The PDK used here is ASAP7 with modified .lib files: the timing, capacitance and power values were changed, while the .lef, .gds and wire RC files are unchanged. All results below are for the modified .lib, and differ from what the original PDK gives.

$ cat src/rtl/modem_pkg.sv
// Modem-wide constants shared by tx and rx.
package modem_pkg;

    localparam int MSG_W  = 32;
    localparam int MAX_SF = 32;

endpackage

$ cat src/rtl/spreading_factors_pkg.sv
// Spreading-factor encoding shared by the DCSK tx and rx datapaths.
package spreading_factors_pkg;

    typedef enum logic [1:0] {
        SF4  = 2'd0,
        SF8  = 2'd1,
        SF16 = 2'd2,
        SF32 = 2'd3
    } sf_t;

    function automatic logic [5:0] sf_chips(input sf_t sf);
        logic [5:0] n;
        case (sf)
            SF4:     n = 6'd4;
            SF8:     n = 6'd8;
            SF16:    n = 6'd16;
            default: n = 6'd32;
        endcase
        return n;
    endfunction

endpackage

$ cat src/rtl/dcsk_correlator.sv
// Per-bit DCSK correlator: buffers the reference half, counts data/reference
// agreements and emits the bit decision combinationally on the last data chip.
module dcsk_correlator
    import spreading_factors_pkg::*;
#(
    parameter int MAX_SF = 32
) (
    input  logic                      clk,
    input  logic                      rst,
    input  logic                      chip_valid,
    input  logic                      chip,
    input  sf_t                       sf,
    input  logic [$clog2(MAX_SF)-1:0] chip_idx,
    output logic                      bit_valid,
    output logic                      bit_value
);

    localparam int REF_W = MAX_SF / 2;
    localparam int IDX_W = $clog2(REF_W);
    localparam int CNT_W = $clog2(REF_W) + 1;

    logic [REF_W-1:0] ref_q, ref_d;
    logic [CNT_W-1:0] match_q, match_d;
    logic [CNT_W-1:0] match_total;
    logic [5:0]       n_chips;
    logic [5:0]       half;
    logic [5:0]       quarter;
    logic [IDX_W-1:0] ref_idx;
    logic             is_ref;
    logic             is_last;
    logic             agree;

    always_comb begin
        n_chips = sf_chips(sf);
        half    = n_chips >> 1;
        quarter = n_chips >> 2;
        is_ref  = 6'(chip_idx) < half;
        is_last = 6'(chip_idx) == (n_chips - 6'd1);
        // After half shifts, reference chip k sits at half-1-k; for data chip
        // k (chip_idx = half+k) that position equals sf-1-chip_idx.
        ref_idx     = IDX_W'(n_chips - 6'd1 - 6'(chip_idx));
        agree       = ~(chip ^ ref_q[ref_idx]);
        match_total = match_q + CNT_W'(agree);

        ref_d     = ref_q;
        match_d   = match_q;
        bit_valid = 1'b0;
        bit_value = 1'b0;
        if (chip_valid) begin
            if (is_ref) begin
                ref_d = {ref_q[REF_W-2:0], chip};
            end else if (is_last) begin
                bit_valid = 1'b1;
                bit_value = 6'(match_total) > quarter;
                match_d   = '0;
            end else begin
                match_d = match_total;
            end
        end
    end

    always_ff @(posedge clk) begin
        if (rst) begin
            ref_q   <= '0;
            match_q <= '0;
        end else begin
            ref_q   <= ref_d;
            match_q <= match_d;
        end
    end

endmodule

$ cat src/rtl/dcsk_demod_top.sv
// DCSK receive demodulator: chip/bit sequencing, per-word SF capture and
// MSB-first word packing with a registered one-cycle word strobe.
module dcsk_demod_top
    import spreading_factors_pkg::*;
#(
    parameter int MSG_W  = modem_pkg::MSG_W,
    parameter int MAX_SF = modem_pkg::MAX_SF
) (
    input  logic             Clk,
    input  logic             Rst,
    input  logic             In_Mod_Data,
    input  logic             Valid,
    input  logic [1:0]       Spread_Factor_Sel,
    output logic [MSG_W-1:0] Out_Data,
    output logic             Valid_Data
);

    localparam int CHIP_W = $clog2(MAX_SF);
    localparam int BIT_W  = $clog2(MSG_W);

    logic [CHIP_W-1:0] chip_cnt_q, chip_cnt_d;
    logic [BIT_W-1:0]  bit_cnt_q, bit_cnt_d;
    sf_t               sf_q, sf_d;
    logic [MSG_W-1:0]  word_q, word_d;
    logic [MSG_W-1:0]  out_data_q, out_data_d;
    logic              valid_data_q, valid_data_d;

    sf_t  sf_cur;
    logic word_start;
    logic chip_last;
    logic bit_last;
    logic bit_valid;
    logic bit_value;

    dcsk_correlator #(
        .MAX_SF(MAX_SF)
    ) u_corr (
        .clk       (Clk),
        .rst       (Rst),
        .chip_valid(Valid),
        .chip      (In_Mod_Data),
        .sf        (sf_cur),
        .chip_idx  (chip_cnt_q),
        .bit_valid (bit_valid),
        .bit_value (bit_value)
    );

    always_comb begin
        // The selector is only honoured on the first chip of a word.
        word_start = (chip_cnt_q == '0) && (bit_cnt_q == '0);
        sf_cur     = word_start ? sf_t'(Spread_Factor_Sel) : sf_q;
        chip_last  = 6'(chip_cnt_q) == (sf_chips(sf_cur) - 6'd1);
        bit_last   = bit_cnt_q == BIT_W'(MSG_W - 1);

        chip_cnt_d   = chip_cnt_q;
        bit_cnt_d    = bit_cnt_q;
        sf_d         = sf_q;
        word_d       = word_q;
        out_data_d   = out_data_q;
        valid_data_d = 1'b0;

        if (Valid) begin
            if (word_start) begin
                sf_d = sf_cur;
            end
            if (chip_last) begin
                chip_cnt_d = '0;
                bit_cnt_d  = bit_last ? '0 : bit_cnt_q + 1'b1;
            end else begin
                chip_cnt_d = chip_cnt_q + 1'b1;
            end
        end

        if (bit_valid) begin
            word_d = {word_q[MSG_W-2:0], bit_value};
            if (bit_last) begin
                out_data_d   = {word_q[MSG_W-2:0], bit_value};
                valid_data_d = 1'b1;
            end
        end
    end

    always_ff @(posedge Clk) begin
        if (Rst) begin
            chip_cnt_q   <= '0;
            bit_cnt_q    <= '0;
            sf_q         <= SF4;
            word_q       <= '0;
            out_data_q   <= '0;
            valid_data_q <= 1'b0;
        end else begin
            chip_cnt_q   <= chip_cnt_d;
            bit_cnt_q    <= bit_cnt_d;
            sf_q         <= sf_d;
            word_q       <= word_d;
            out_data_q   <= out_data_d;
            valid_data_q <= valid_data_d;
        end
    end

    assign Out_Data   = out_data_q;
    assign Valid_Data = valid_data_q;

endmodule

$ cat config.mk
export PLATFORM = asap7
export DESIGN_NAME = dcsk_demod_top
export DESIGN_NICKNAME = d
export VERILOG_FILES = /design/src/rtl/modem_pkg.sv /design/src/rtl/spreading_factors_pkg.sv /design/src/rtl/dcsk_correlator.sv /design/src/rtl/dcsk_demod_top.sv
export SDC_FILE = /design/constraint.sdc
export NUM_CORES = 1
export LEC_CHECK = 0
export BUFFER_PORTS_ARGS = -buffer_cell BUFx2_ASAP7_75t_R
export CORE_UTILIZATION = 50
export CORNER = WC
export DETAILED_ROUTE_END_ITERATION = 8
export GPL_TIMING_DRIVEN = 1
export PLACE_DENSITY = 0.67
export SLEW_MARGIN = 0
export SYNTH_ARGS = -nofsm -noshare
export SYNTH_HDL_FRONTEND = slang
export SYNTH_SLANG_ARGS = --single-unit
export TNS_END_PERCENT = 5
export WC_NLDM_LIB_FILES = /design/modified/asap7sc7p5t_AO_RVT_SS_nldm_211120.lib /design/modified/asap7sc7p5t_INVBUF_RVT_SS_nldm_220122.lib /design/modified/asap7sc7p5t_OA_RVT_SS_nldm_211120.lib /design/modified/asap7sc7p5t_SIMPLE_RVT_SS_nldm_211120.lib /design/modified/asap7sc7p5t_SEQ_RVT_SS_nldm_220123.lib
$ cat constraint.sdc
# times in ps, capacitances in fF
create_clock -name Clk -period 1300 [get_ports Clk]
set_input_delay 65 -clock Clk [delete_from_list [all_inputs] [get_ports Clk]]
set_output_delay 65 -clock Clk [all_outputs]
set_load 5 [all_outputs]
$ cat asap7_excerpts/config.mk
# Excerpt of asap7/config.mk
# The design's config.mk overrides what is set with ?=.
export DONT_USE_CELLS          = *x1p*_ASAP7* *xp*_ASAP7*
export DONT_USE_CELLS          += SDF* ICG*
export MIN_ROUTING_LAYER       ?= M2
export MIN_CLK_ROUTING_LAYER   ?= M4
export MAX_ROUTING_LAYER       ?= M7
$ cat asap7_excerpts/tech.lef
# Excerpt of asap7/lef/asap7_tech_1x_201209.lef
LAYER M1
  TYPE ROUTING ;
  DIRECTION VERTICAL ;
  PITCH 0.036 ;
  WIDTH 0.018 ;
END M1
LAYER M2
  TYPE ROUTING ;
  DIRECTION HORIZONTAL ;
  WIDTH 0.018 ;
  PITCH 0.045 0.036 ;
END M2
LAYER M3
  TYPE ROUTING ;
  DIRECTION VERTICAL ;
  PITCH 0.036 ;
  WIDTH 0.018 ;
END M3
LAYER M4
  TYPE ROUTING ;
  DIRECTION HORIZONTAL ;
  PITCH 0.048 ;
  WIDTH 0.024 ;
END M4
LAYER M5
  TYPE ROUTING ;
  DIRECTION VERTICAL ;
  PITCH 0.048 ;
  WIDTH 0.024 ;
END M5
LAYER M6
  TYPE ROUTING ;
  DIRECTION HORIZONTAL ;
  PITCH 0.064 ;
  WIDTH 0.032 ;
END M6
LAYER M7
  TYPE ROUTING ;
  DIRECTION VERTICAL ;
  PITCH 0.064 ;
  WIDTH 0.032 ;
  TYPE ROUTING ;
  DIRECTION VERTICAL ;
END M7
# Excerpt of asap7/lef/asap7sc7p5t_28_R_1x_220121a.lef
SITE asap7sc7p5t
  CLASS CORE ;
  SIZE 0.054 BY 0.270 ;
END asap7sc7p5t
$ cat asap7_excerpts/setRC.tcl
# Excerpt of asap7/setRC.tcl
# Resistance in kohm and capacitance in fF, per um of wire. Final timing uses extracted values instead.
set_layer_rc -layer M2 -resistance 4.62311E-02 -capacitance 1.84542E-01
set_layer_rc -layer M3 -resistance 3.63251E-02 -capacitance 1.53955E-01
set_layer_rc -layer M4 -resistance 2.03083E-02 -capacitance 1.89434E-01
set_layer_rc -layer M5 -resistance 1.93005E-02 -capacitance 1.71593E-01
set_layer_rc -layer M6 -resistance 1.18619E-02 -capacitance 1.76146E-01
set_layer_rc -layer M7 -resistance 1.25311E-02 -capacitance 1.47030E-01
set_wire_rc -signal -resistance 3.23151E-02 -capacitance 1.73323E-01
set_wire_rc -clock -resistance 5.13971E-02 -capacitance 1.44549E-01
$ cat asap7_excerpts/modified/cells.lib
/* modified .lib (not the original values) */
/* An excerpt, not the whole library; the values are the modified ones that the flow read. It holds,
   for a selection of cell families, the type with the most total area after synthesis of run 1.
   Some cells of the worst setup path after layout of run 1 are included. Some of that path's arcs
   have their delay table, with only the index points near the path's slews and loads. Of an arc's
   conditions, only those that set its delay on the path are kept. The other tables are samples, cut
   to their first index points. Units and nominal conditions, the same in each file, are given once.
   Other cells, attributes and tables are omitted. */
/* /design/modified/asap7sc7p5t_AO_RVT_SS_nldm_211120.lib (modified) */
library (asap7sc7p5t_AO_RVT_SS_nldm_211120) {
  delay_model : table_lookup;
  capacitive_load_unit (1,ff);
  leakage_power_unit : "1pW";
  time_unit : "1ps";
  voltage_unit : "1V";
  nom_voltage : 0.63;
  lu_table_template (delay_template_7x7_x1) {
    variable_1 : input_net_transition;
    variable_2 : total_output_net_capacitance;
  }
  cell (AO21x1_ASAP7_75t_R) {
    area : 0.08748;
    leakage_power () {
      value : 2409.31;
    }
    pin (Y) {
      direction : output;
      function : "(A1 * A2) + (B)";
      timing () {
        related_pin : "B";
        timing_sense : positive_unate;
        timing_type : combinational;
        when : "(!A1 * A2)";
        cell_rise (delay_template_7x7_x1) {
          index_1 ("10, 20, 40");
          index_2 ("2.88, 5.76");
          values ( \
            "48.38, 73.3886", \
            "53.1753, 78.174", \
            "60.9431, 86.0165" \
          );
        }
      }
    }
    pin (A1) {
      direction : input;
      capacitance : 0.555666;
    }
    pin (A2) {
      direction : input;
      capacitance : 0.570512;
    }
    pin (B) {
      direction : input;
      capacitance : 0.571472;
    }
  }
}
/* /design/modified/asap7sc7p5t_INVBUF_RVT_SS_nldm_220122.lib (modified) */
library (asap7sc7p5t_INVBUF_RVT_SS_nldm_211120) {
  lu_table_template (delay_template_7x7_x1) {
    variable_1 : input_net_transition;
    variable_2 : total_output_net_capacitance;
  }
  cell (BUFx2_ASAP7_75t_R) {
    area : 0.0729;
    leakage_power () {
      value : 2017.91;
    }
    pin (Y) {
      direction : output;
      function : "A";
    }
    pin (A) {
      direction : input;
      capacitance : 0.5065;
    }
  }
  cell (BUFx3_ASAP7_75t_R) {
    area : 0.08748;
    pin (Y) {
      direction : output;
      function : "A";
      timing () {
        related_pin : "A";
        timing_sense : positive_unate;
        timing_type : combinational;
        cell_fall (delay_template_7x7_x1) {
          index_1 ("10, 20, 40");
          index_2 ("23.04, 46.08");
          values ( \
            "78.5573, 124.14", \
            "83.0648, 128.629", \
            "91.372, 136.932" \
          );
        }
      }
    }
    pin (A) {
      direction : input;
      capacitance : 0.587707;
    }
  }
  cell (INVx1_ASAP7_75t_R) {
    area : 0.04374;
    leakage_power () {
      value : 820.303;
    }
    pin (Y) {
      direction : output;
      function : "!A";
      timing () {
        related_pin : "A";
        timing_sense : negative_unate;
        timing_type : combinational;
        cell_rise (delay_template_7x7_x1) {
          index_1 ("5, 10");
          index_2 ("0.72, 1.44");
          values ( \
            "9.43923, 13.8921", \
            "11.1202, 15.6038" \
          );
        }
      }
    }
    pin (A) {
      direction : input;
      capacitance : 0.4688;
    }
  }
}
/* /design/modified/asap7sc7p5t_OA_RVT_SS_nldm_211120.lib (modified) */
library (asap7sc7p5t_OA_RVT_SS_nldm_211120) {
  lu_table_template (delay_template_7x7_x1) {
    variable_1 : input_net_transition;
    variable_2 : total_output_net_capacitance;
  }
  power_lut_template (power_template_7x7_x1) {
    variable_1 : input_transition_time;
    variable_2 : total_output_net_capacitance;
  }
  cell (OA211x2_ASAP7_75t_R) {
    area : 0.11664;
    leakage_power () {
      value : 3322.19;
    }
    pin (Y) {
      direction : output;
      function : "(A1 * B * C) + (A2 * B * C)";
      internal_power () {
        related_pin : "C";
        when : "(!A1 * A2 * B)";
        rise_power (power_template_7x7_x1) {
          index_1 ("5, 10, 20");
          index_2 ("1.44, 2.88");
          values ( \
            "0.237937, 0.244172", \
            "0.236818, 0.243071", \
            "0.234848, 0.241598" \
          );
        }
      }
    }
    pin (A1) {
      direction : input;
      capacitance : 0.524921;
    }
    pin (A2) {
      direction : input;
      capacitance : 0.558427;
    }
    pin (B) {
      direction : input;
      capacitance : 0.423333;
    }
    pin (C) {
      direction : input;
      capacitance : 0.435181;
    }
  }
  cell (OAI22x1_ASAP7_75t_R) {
    area : 0.1458;
    pin (Y) {
      direction : output;
      function : "(!A1 * !A2) + (!B1 * !B2)";
      timing () {
        related_pin : "B1";
        timing_sense : negative_unate;
        timing_type : combinational;
        when : "(A1 * A2 * !B2)";
        cell_rise (delay_template_7x7_x1) {
          index_1 ("160, 320");
          index_2 ("0.72, 1.44, 2.88");
          values ( \
            "42.9371, 51.2142, 65.8685", \
            "55.1559, 65.8476, 84.4369" \
          );
        }
      }
    }
    pin (A1) {
      direction : input;
      capacitance : 1.14419;
    }
    pin (A2) {
      direction : input;
      capacitance : 1.30476;
    }
    pin (B1) {
      direction : input;
      capacitance : 1.0442;
    }
    pin (B2) {
      direction : input;
      capacitance : 1.20463;
    }
  }
}
/* /design/modified/asap7sc7p5t_SIMPLE_RVT_SS_nldm_211120.lib (modified) */
library (asap7sc7p5t_SIMPLE_RVT_SS_nldm_211120) {
  lu_table_template (delay_template_7x7_x1) {
    variable_1 : input_net_transition;
    variable_2 : total_output_net_capacitance;
  }
  power_lut_template (power_template_7x7_x1) {
    variable_1 : input_transition_time;
    variable_2 : total_output_net_capacitance;
  }
  cell (AND2x2_ASAP7_75t_R) {
    area : 0.08748;
    leakage_power () {
      value : 2574.64;
    }
    pin (Y) {
      direction : output;
      function : "(A * B)";
    }
    pin (A) {
      direction : input;
      capacitance : 0.384847;
    }
    pin (B) {
      direction : input;
      capacitance : 0.421734;
    }
  }
  cell (AND5x1_ASAP7_75t_R) {
    area : 0.11664;
    pin (Y) {
      direction : output;
      function : "(A * B * C * D * E)";
      timing () {
        related_pin : "E";
        timing_sense : positive_unate;
        timing_type : combinational;
        cell_rise (delay_template_7x7_x1) {
          index_1 ("40, 80");
          index_2 ("5.76, 11.52");
          values ( \
            "119.699, 165.808", \
            "126.362, 172.485" \
          );
        }
      }
    }
    pin (A) {
      direction : input;
      capacitance : 0.413681;
    }
    pin (B) {
      direction : input;
      capacitance : 0.372454;
    }
    pin (C) {
      direction : input;
      capacitance : 0.371315;
    }
    pin (D) {
      direction : input;
      capacitance : 0.371068;
    }
    pin (E) {
      direction : input;
      capacitance : 0.403765;
    }
  }
  cell (MAJx2_ASAP7_75t_R) {
    area : 0.13122;
    leakage_power () {
      value : 2367.77;
    }
    pin (Y) {
      direction : output;
      function : "(A * B) + (A * C) + (B * C)";
      timing () {
        related_pin : "A";
        timing_sense : positive_unate;
        timing_type : combinational;
        cell_rise (delay_template_7x7_x1) {
          index_1 ("5, 10, 20");
          index_2 ("1.44, 2.88, 5.76");
          values ( \
            "43.4427, 51.5113, 65.4838", \
            "45.5325, 53.5786, 67.5681", \
            "49.9125, 57.941, 71.9039" \
          );
        }
      }
    }
    pin (A) {
      direction : input;
      capacitance : 0.544762;
    }
    pin (B) {
      direction : input;
      capacitance : 1.02531;
    }
    pin (C) {
      direction : input;
      capacitance : 0.864969;
    }
  }
  cell (NAND2x1_ASAP7_75t_R) {
    area : 0.08748;
    leakage_power () {
      value : 1193.28;
    }
    pin (Y) {
      direction : output;
      function : "(!A) + (!B)";
      timing () {
        related_pin : "A";
        timing_sense : negative_unate;
        timing_type : combinational;
        cell_rise (delay_template_7x7_x1) {
          index_1 ("5, 10, 20");
          index_2 ("0.72, 1.44");
          values ( \
            "16.4549, 21.6725", \
            "18.2623, 23.5247", \
            "22.1512, 27.3817" \
          );
        }
      }
      internal_power () {
        related_pin : "B";
        rise_power (power_template_7x7_x1) {
          index_1 ("5, 10, 20");
          index_2 ("0.72, 1.44");
          values ( \
            "0.173414, 0.178838", \
            "0.166292, 0.173084", \
            "0.160761, 0.164425" \
          );
        }
      }
    }
    pin (A) {
      direction : input;
      capacitance : 0.906401;
    }
    pin (B) {
      direction : input;
      capacitance : 0.905955;
    }
  }
  cell (NOR2x1_ASAP7_75t_R) {
    area : 0.08748;
    leakage_power () {
      value : 1812.39;
    }
    pin (Y) {
      direction : output;
      function : "(!A * !B)";
      timing () {
        related_pin : "A";
        timing_sense : negative_unate;
        timing_type : combinational;
        cell_rise (delay_template_7x7_x1) {
          index_1 ("5, 10");
          index_2 ("0.72, 1.44");
          values ( \
            "16.7336, 22.3138", \
            "18.6922, 24.3137" \
          );
        }
      }
    }
    pin (A) {
      direction : input;
      capacitance : 1.09064;
    }
    pin (B) {
      direction : input;
      capacitance : 1.10856;
    }
  }
  cell (OR3x1_ASAP7_75t_R) {
    area : 0.08748;
    leakage_power () {
      value : 1285.86;
    }
    pin (Y) {
      direction : output;
      function : "(A) + (B) + (C)";
      timing () {
        related_pin : "C";
        timing_sense : positive_unate;
        timing_type : combinational;
        cell_fall (delay_template_7x7_x1) {
          index_1 ("10, 20, 40");
          index_2 ("0.72, 1.44");
          values ( \
            "65.0963, 73.2247", \
            "68.046, 76.1619", \
            "73.4434, 81.5496" \
          );
        }
      }
    }
    pin (A) {
      direction : input;
      capacitance : 0.565654;
    }
    pin (B) {
      direction : input;
      capacitance : 0.52623;
    }
    pin (C) {
      direction : input;
      capacitance : 0.526767;
    }
  }
  cell (XNOR2x1_ASAP7_75t_R) {
    area : 0.17496;
    pin (Y) {
      direction : output;
      function : "(A * B) + (!A * !B)";
      timing () {
        related_pin : "B";
        timing_sense : negative_unate;
        timing_type : combinational;
        when : "!A";
        cell_fall (delay_template_7x7_x1) {
          index_1 ("40, 80");
          index_2 ("0.72, 1.44, 2.88");
          values ( \
            "29.392, 35.6646, 46.862", \
            "37.8906, 45.6248, 59.2438" \
          );
        }
      }
    }
    pin (A) {
      direction : input;
      capacitance : 1.11448;
    }
    pin (B) {
      direction : input;
      capacitance : 1.12154;
    }
  }
  cell (XNOR2x2_ASAP7_75t_R) {
    area : 0.16038;
    leakage_power () {
      value : 5674.33;
    }
    pin (Y) {
      direction : output;
      function : "(A * B) + (!A * !B)";
    }
    pin (A) {
      direction : input;
      capacitance : 0.721753;
    }
    pin (B) {
      direction : input;
      capacitance : 0.687033;
    }
  }
}
/* /design/modified/asap7sc7p5t_SEQ_RVT_SS_nldm_220123.lib (modified) */
library (asap7sc7p5t_SEQ_RVT_SS_nldm_220123) {
  lu_table_template (delay_template_7x7) {
    variable_1 : input_net_transition;
    variable_2 : total_output_net_capacitance;
  }
  power_lut_template (passive_power_template_7x1) {
    variable_1 : input_transition_time;
  }
  cell (DFFHQNx1_ASAP7_75t_R) {
    area : 0.2916;
    leakage_power () {
      value : 4344.57;
    }
    pin (QN) {
      direction : output;
      function : "IQN";
      timing () {
        related_pin : "CLK";
        timing_sense : non_unate;
        timing_type : rising_edge;
        cell_rise (delay_template_7x7) {
          index_1 ("20, 40, 80, 160");
          index_2 ("5.76, 11.52");
          values ( \
            "123.736, 164.389", \
            "131.005, 171.664", \
            "142.096, 182.745", \
            "157.836, 198.499" \
          );
        }
      }
    }
    pin (CLK) {
      direction : input;
      capacitance : 0.433239;
      internal_power () {
        when : "(!D * !QN)";
        fall_power (passive_power_template_7x1) {
          index_1 ("5, 10");
          values ( \
            "0.500945, 0.498611" \
          );
        }
      }
    }
    pin (D) {
      direction : input;
      capacitance : 0.508984;
    }
    ff (IQN,IQNN) {
      clocked_on : "CLK";
      next_state : "!D";
    }
  }
}
The following results are with the modified .lib, not the original.
# ---- Use of the excerpt's cells after synthesis of run 1
# lib_cell n area_um2
set synth_cell_usage {}
lappend synth_cell_usage {DFFHQNx1 97 28.285}
lappend synth_cell_usage {OA211x2 57 6.648}
lappend synth_cell_usage {NAND2x1 63 5.511}
lappend synth_cell_usage {OAI22x1 32 4.666}
lappend synth_cell_usage {INVx1 82 3.587}
lappend synth_cell_usage {BUFx2 28 2.041}
lappend synth_cell_usage {AO21x1 16 1.400}
lappend synth_cell_usage {AND2x2 14 1.225}
lappend synth_cell_usage {XNOR2x2 7 1.123}
lappend synth_cell_usage {OR3x1 11 0.962}
lappend synth_cell_usage {NOR2x1 6 0.525}
lappend synth_cell_usage {AND5x1 4 0.467}
lappend synth_cell_usage {XNOR2x1 2 0.350}
lappend synth_cell_usage {BUFx3 3 0.262}
lappend synth_cell_usage {MAJx2 1 0.131}
lappend synth_cell_usage {{other types (23)} 79 9.900}
lappend synth_cell_usage {total 502 67.083}

# ---- Worst setup path after layout of run 1, arc by arc
# Loads are pin plus wire capacitance. Wire resistance can move a delay away from a plain table lookup.
dict set report layout_launch {
  kind {reg2reg}
  launch_clock_arrival_ps 123.3
}
# lib_cell pins edge_in_out wire_delay_in_ps input_slew_ps fanout output_load_fF cell_delay_ps t_out_ps
set layout_arcs {}
lappend layout_arcs {DFFHQNx1 {CLK -> QN} {rise -> rise} 0.0 57.9 9 6.95 143.9 267.2}
lappend layout_arcs {AND4x2 {A -> Y} {rise -> rise} 0.9 125.2 6 5.09 115.5 383.5}
lappend layout_arcs {AND5x1 {E -> Y} {rise -> rise} 0.9 67.8 1 0.74 84.1 468.6}
lappend layout_arcs {AO21x1 {B -> Y} {rise -> rise} 0.1 31.4 3 3.05 58.8 527.5}
lappend layout_arcs {XNOR2x1 {B -> Y} {rise -> fall} 0.5 69.6 1 0.64 34.9 562.8}
lappend layout_arcs {OR4x1 {D -> Y} {fall -> fall} 0.1 36.2 2 1.31 99.1 662.0}
lappend layout_arcs {OR4x1 {D -> Y} {fall -> fall} 0.1 43.4 3 1.96 107.8 769.9}
lappend layout_arcs {OR2x2 {B -> Y} {fall -> fall} 0.1 53.4 2 1.66 72.3 842.2}
lappend layout_arcs {OR3x1 {C -> Y} {fall -> fall} 0.1 28.8 1 0.61 69.1 911.4}
lappend layout_arcs {BUFx3 {A -> Y} {fall -> fall} 0.0 27.2 32 37.37 107.0 1018.4}
lappend layout_arcs {OAI22x1 {B1 -> Y} {fall -> rise} 16.7 182.6 1 0.72 44.6 1079.7}
dict set report layout_capture {
  arrival_time_ps 1079.8
  required_ps 1393.5
  path_slack_ps 313.8
}

The following results are with the modified .lib, not the original.
==> impl_results.md, run 1 <==
* F_max at 1010 MHz
* Crit path arrival time at 1080 ps
* Worst-path fanout max at 32
* Row cnt at 42
* Final Wtd Congestion at 0.522
* Share of layout cells above drive strength 1 at 33.3%
* Reg2reg end: Out_Data[15]$_SDFFE_PP0P_
* Period utilization at 75.9%
* Worst Skew at 9.82 ps
* Reg clk slew, reported paths at 58 ps
* Internal power at 0.000118 W
* Sw Pwr at 0.0000381 W
* Switching share of power at 24.2%
* Leakage at 1210 nW
* Most common cell after layout, fill and taps aside: DFFHQNx1
* Synthesized flop and latch total at 97
* CTS tree: done
* Worst skew pair latency at 123 ps
* Min-Delay Endpoint: u_corr.ref_q[0]$_SDFFE_PP0P_
* Outcome: finished clean
* Clock Sink Count at 97
* Clock buffer count from CTS at 9
* Reg2reg path depth at 10
* Syn_area_per_cell at 0.134 um2
* Critical Path Source Type: register
* Yosys top cell by area: DFFHQNx1
* Ys flop type: DFFHQNx1
* Area growth syn-to-layout at 8.91%
* Die width at 13.6 um
* DR DRC count at 0
* DP Area at 70.0 um2
* Global-route wire length before repair at 1.80 mm
* Dpl hpwl at 723 um
* N_diodes at 0
* Initial Utilization at 51.2%
* 1st-pass router iterations at 4
* Slew of the pin with the lowest slew margin at 265 ps
* Critical Path RT at 1394 ps
* Worst hold slack at 11.8 ps
* Worst path most repeated cell: OR4x1
* RSZ-0062 raised after global routing: no
* Crit Path Category: register to register
* R2R setup slack at 314 ps
* Post-Route WL at 1.07 mm
* DR WL/cell at 1.75 um
* Number of global-route vias before repair at 4,034
* Total nets after synthesis at 508
* Final Core Density at 55.8%
* Slowest-stage cell, CP: DFFHQNx1
* Synth async-reset ratio at 0%
* Pin count of the biggest net entering global routing at 60
* Final count of hold timing violations at 0
* Slowest stage delay, CP at 144 ps
* Final min period at 986 ps
* Tot GR Track Use at 7.46%
* Hold Crit Start: In_Mod_Data
* Die area at 184 um2
* CORE AREA at 131 um2
* Sequential power share at 51.1%
* # setup viols final at 0
* Final net count at 532
* Htree depth at 3
* Slew Viols, Final at 0
* Distinct cells, synth at 38
* Initial drt markers at 136
* Via density at 7.03
* Post-synth top area share at 42.2%
* Maximum VDD drop at 677 uV
* Slew headroom at 17.3%
* Crit. End Element: register
* Vias at 4,326
* Mapped Area at 67.1 um2
* Max Buffers Root-to-Sink at 2
* Cell Chain, Critical Path: AND4x2 > AND5x1 > AO21x1 > XNOR2x1 > OR4x1 > OR4x1 > OR2x2 > OR3x1 > BUFx3 > OAI22x1
* I/O pin count at 39
* Seq/Total Area, Yosys at 42.2%
* Clk pwr share at 32.3%
* CTS resizes at 0
* Logic pwr share at 16.5%
* Worst min-delay path class: primary input to register
* CTS root buf: BUFx4
* DIE HEIGHT at 13.6 um
* Antenna Violating Nets Remaining at 0
* Area contributors post-synth: DFFHQNx1 (42%), OA211x2 (9.9%), NAND2x1 (8.2%)
* Synth Warn # at 1
* Fin Setup TNS at 0 ps
* GRT Residual Overflow at 0
* IO buf count at 38
* PwrDens at 2150 nW/um2
* Synth Instances at 502
* Max_cap viols at 0
* R2r startpoint: chip_cnt_q[3]$_SDFFE_PP0P_
* Commonest cells after routing, fill and taps aside: DFFHQNx1 (97), INVx1 (81), NAND2x1 (63)
* Hold Path Depth at 2
* Finished Cell Area at 73.1 um2
==> cell type report <==
class	instances	area [um2]
Inverter	82	3.60
Clock inverter	6	1.62
Multi-Input combinational cell	289	32.5
Tap cell	84	2.45
Timing Repair Buffer	47	3.46
Fill cell	702	58.0
Sequential cell	97	28.3
Clock buffer	10	1.18
==> critical path: cells and delay by family (launching register included) <==
kind | cells | cell delay, ps
xor+xnor | 1 | 35
flops | 1 | 144
compound gates | 2 | 103
buf+inv | 1 | 107
simple gates | 6 | 548
==> power groups by stage <==
stage	clock network [W]	registers [W]	logic (W)
2_1_floorplan	0	0.0000835	0.0000247
3_3_place_gp	0	0.0000838	0.0000256
3_5_place_dp	0	0.0000838	0.0000258
4_1_cts	0.0000515	0.0000805	0.0000261
5_1_grt	0.0000539	0.0000807	0.0000271
6_report	0.0000509	0.0000805	0.0000260
==> state kept, by name (all words and copies together), names as in the netlist <==
name / flops
Valid_Data: 1
Out_Data: 32
u_corr.match_q: 5
bit_cnt_q: 5
chip_cnt_q: 5
word_q: 31
u_corr.ref_q: 16
sf_q: 2
==> stage by stage <==
| step | std cells | total power, W | setup slack (ps) |
|---|---|---|---|
| after floorplan | 502 | 0.000108 | 404 |
| after global placement | 596 | 0.000109 | 357 |
| after detailed placement | 596 | 0.000110 | 341 |
| after CTS | 615 | 0.000158 | 326 |
| after global routing | 615 | 0.000162 | 294 |
| final | 615 | 0.000157 | 314 |
==> how the worst max path moves through the flow <==
stage                                    start                   endpoint  depth (start not counted)
floorplan           chip_cnt_q[1]$_SDFFE_PP0P_  Out_Data[10]$_SDFFE_PP0P_                         12
global placement    chip_cnt_q[1]$_SDFFE_PP0P_  Out_Data[22]$_SDFFE_PP0P_                         10
detailed placement  chip_cnt_q[3]$_SDFFE_PP0P_  Out_Data[15]$_SDFFE_PP0P_                         10
CTS                 chip_cnt_q[3]$_SDFFE_PP0P_  Out_Data[15]$_SDFFE_PP0P_                         10
global route        chip_cnt_q[3]$_SDFFE_PP0P_  Out_Data[16]$_SDFFE_PP0P_                         10
finish              chip_cnt_q[3]$_SDFFE_PP0P_  Out_Data[15]$_SDFFE_PP0P_                         10
==> cells in the mapped netlist, types with 5 or more instances <==
master and n:
OA21x2 11, OAI21x1 5, AND2x2 14, INVx1 82
OAI22x1 32, OR3x1 11, BUFx2 28, OA211x2 57
AND3x1 11, OR4x1 7, DFFHQNx1 97, NAND2x1 63
XNOR2x2 7, NOR2x1 6, OR2x2 7, AO21x1 16
==> per-layer routing <==
metal	wire length [um]	part of all wire, %	track usage, %
M2	441	41	16.5
M6	0	0	0
M5	26	2.4	2.18
M4	71	6.6	2.64
M7	0	0	0
M3	534	50	15.0
==> timing repair <==
| item | 4_1_cts | 5_1_grt |
|---|---|---|
| hold endpoints to repair | 6 | 0 |
| hold buffers | 3 | 0 |
| setup buffers | 0 | 0 |
==> kinds of logic (layout without fill, tap and decap cells) <==
logic type | Yosys count | after routing | synth area share, %
AOI/OAI and AO/OA | 142 | 142 | 26.6
and+or+nand+nor | 134 | 134 | 18.6
buffers and inverters | 116 | 145 | 9.43
DFF | 97 | 97 | 42.2
xor gates and xnor gates | 12 | 12 | 2.91
adders and majority gates | 1 | 1 | 0.196
(Power assumes the default switching activity.)
==> run 2, diff against run 1 <==
- clock period: 1300 -> 945 ps (I/O delays scaled with it)
The following results are with the modified .lib, not the original.
==> run 2 against run 1 <==
  * Die area stayed put
  * Critical path depth is the same
  * Sequential power rose by 37%
  * Sequential share of layout area fell by 0.24 points
  * Non-clock buffer count grew 9
  * Via count fell by 1.0%
  * Flip-flop and latch count stayed put
  * Final cell count up 1.5%
  * Critical path type unchanged
  * Largest cell class unchanged
  * Largest power group unchanged
  * Highest routed layer unchanged
==> impl_results.md, run 2 (same netlist as run 1, synthesis figures left out) <==
* Outcome: finished clean
* Most common cell after layout, fill and taps aside: DFFHQNx1
* Final Core Density at 56.1%
* Slowest stage delay, CP at 113 ps
* Reg2reg path depth at 10
* Register area at 28.3 um2
* GRT Residual Overflow at 0
* Hold Path Depth at 3
* WL M4 at 63 um
* DR WL/cell at 1.68 um
* Critical Path Source Type: register
* Max reg flops at 32
* Slowest-stage cell, CP: DFFHQNx1
* Worst setup margin at 31.4 ps
* Slew headroom at 18.8%
* Clock Sink Count at 97
* CTS root buf: BUFx4
* Via density at 6.86
* 1st-pass router iterations at 3
* Crit Path Category: register to register
* Number of global-route vias before repair at 4,085
* Die area at 184 um2
* Worst min-delay path class: primary input to register
* Multi-input gate area at 32.5 um2
* Max Buffers Root-to-Sink at 2
* Commonest cells after routing, fill and taps aside: DFFHQNx1 (97), INVx1 (81), NAND2x1 (63)
* Worst path most repeated cell: OR4x1
* Layout Cells excl Fill at 624
* Max_cap viols at 0
* Pin count of the biggest net entering global routing at 60
* Critical Path RT at 1038 ps
* Final count of hold timing violations at 0
* CTS hold repair buffers at 6
* Area growth syn-to-layout at 9.58%
* Post-Place Worst Slack at 54.3 ps
* Initial Utilization at 51.2%
* Fin Setup TNS at 0 ps
* M3 wire len at 520 um
* Most Crowded Layer GR: M2
* Slew of the pin with the lowest slew margin at 260 ps
* Dpl hpwl at 733 um
* Clock buffer count from CTS at 9
* Leakage at 1220 nW
* Vias at 4,281
* DR DRC count at 0
* CTS resizes at 0
* CTS tree: done
* F_max at 1090 MHz
* Post-Route WL at 1.05 mm
* Global-route wire length before repair at 1.78 mm
* Worst Skew at 8.59 ps
* I/O pin count at 39
* Slew Viols, Final at 0
* Reg clk slew, reported paths at 53 ps
* Tot GR Track Use at 7.36%
* M4 usage at 2.00%
* IO buf count at 38
* Final min period at 914 ps
* Maximum VDD drop at 1000 uV
* PwrDens at 2920 nW/um2
* Number of fill cells at 733
* N_diodes at 0
* # setup viols final at 0
* Period utilization at 96.7%
* Htree depth at 3
* Final net count at 541
* Die width at 13.6 um
* RSZ-0062 raised after global routing: no
* Worst skew pair latency at 121 ps
* CORE AREA at 131 um2
* DIE HEIGHT at 13.6 um
* Antenna Violating Nets Remaining at 0
* M2 Use GR at 16.1%
* Initial drt markers at 73
* Cell Chain, Critical Path: AND4x2 > NAND3x2 > AO21x2 > XNOR2x1 > OR4x1 > OR4x1 > OR2x2 > OR3x1 > BUFx5 > OAI22x1
* Final Wtd Congestion at 0.558
* WL M2 at 433 um
* Crit path arrival time at 1006 ps
* Row cnt at 42
* Post-CTS setup buffers at 0
* Share of layout cells above drive strength 1 at 34.4%
* Worst hold slack at 17.4 ps
* Routing usage on M3 at 15.2%
* R2R setup slack at 31 ps
* Crit. End Element: register
* Worst-path fanout max at 32
* Placed Cells at 602
run 2: changes by cell type in the layout (fill, tap and decap cells not counted), sizes merged:
cell,delta
CKINVDC,-1
BUF,+10
run 2: final timing paths:
check	from	to
max	bit_cnt_q[4]$_SDFFE_PP0P_	Out_Data[21]$_SDFFE_PP0P_
min	Spread_Factor_Sel[1]	sf_q[1]$_SDFFE_PP0P_
max reg2reg	bit_cnt_q[4]$_SDFFE_PP0P_	Out_Data[21]$_SDFFE_PP0P_
min reg2reg	word_q[2]$_SDFFE_PP0P_	Out_Data[3]$_SDFFE_PP0P_
run 2: report_power, final:
part	internal [W]	switching, W
Clock	0.0000348	0.0000333
Combinational	0.0000207	0.0000143
Sequential	0.000108	0.00000163
run 2: worst max-delay path: cells and delay by family (launching register included):
kind | cells | cell delay (ps)
DFF | 1 | 113
and+or+nand+nor | 6 | 490
xor gates and xnor gates | 1 | 59
AOI/OAI and AO/OA | 2 | 118
buffers and inverters | 1 | 93
run 2: layer usage:
| metal | vias up | share of wire [%] |
|---|---|---|
| M2 | 2326 | 41 |
| M1 | 1782 | - |
| M7 | - | 0 |
| M5 | 0 | 2.8 |
| M4 | 32 | 6.0 |
| M3 | 141 | 50 |
| M6 | 0 | 0 |
run 2: cell type report:
| type | count | share of cell area (%) |
|---|---|---|
| Timing Repair Buffer | 56 | 5.65 |
| Multi-Input combinational cell | 289 | 44.2 |
| Sequential cell | 97 | 38.5 |
| Tap cell | 84 | 3.33 |
| Inverter | 82 | 4.90 |
| Clock buffer | 11 | 1.96 |
| Clock inverter | 5 | 1.51 |
run 2: through the flow:
| stage | power, W | cell area (um2) |
|---|---|---|
| 6_report | 0.000214 | 73.5 |
| 5_1_grt | 0.000220 | 73.5 |
| 3_5_place_dp | 0.000150 | 70.5 |
| 3_3_place_gp | 0.000150 | 70.5 |
| 2_1_floorplan | 0.000148 | 67.1 |
| 4_1_cts | 0.000216 | 73.5 |
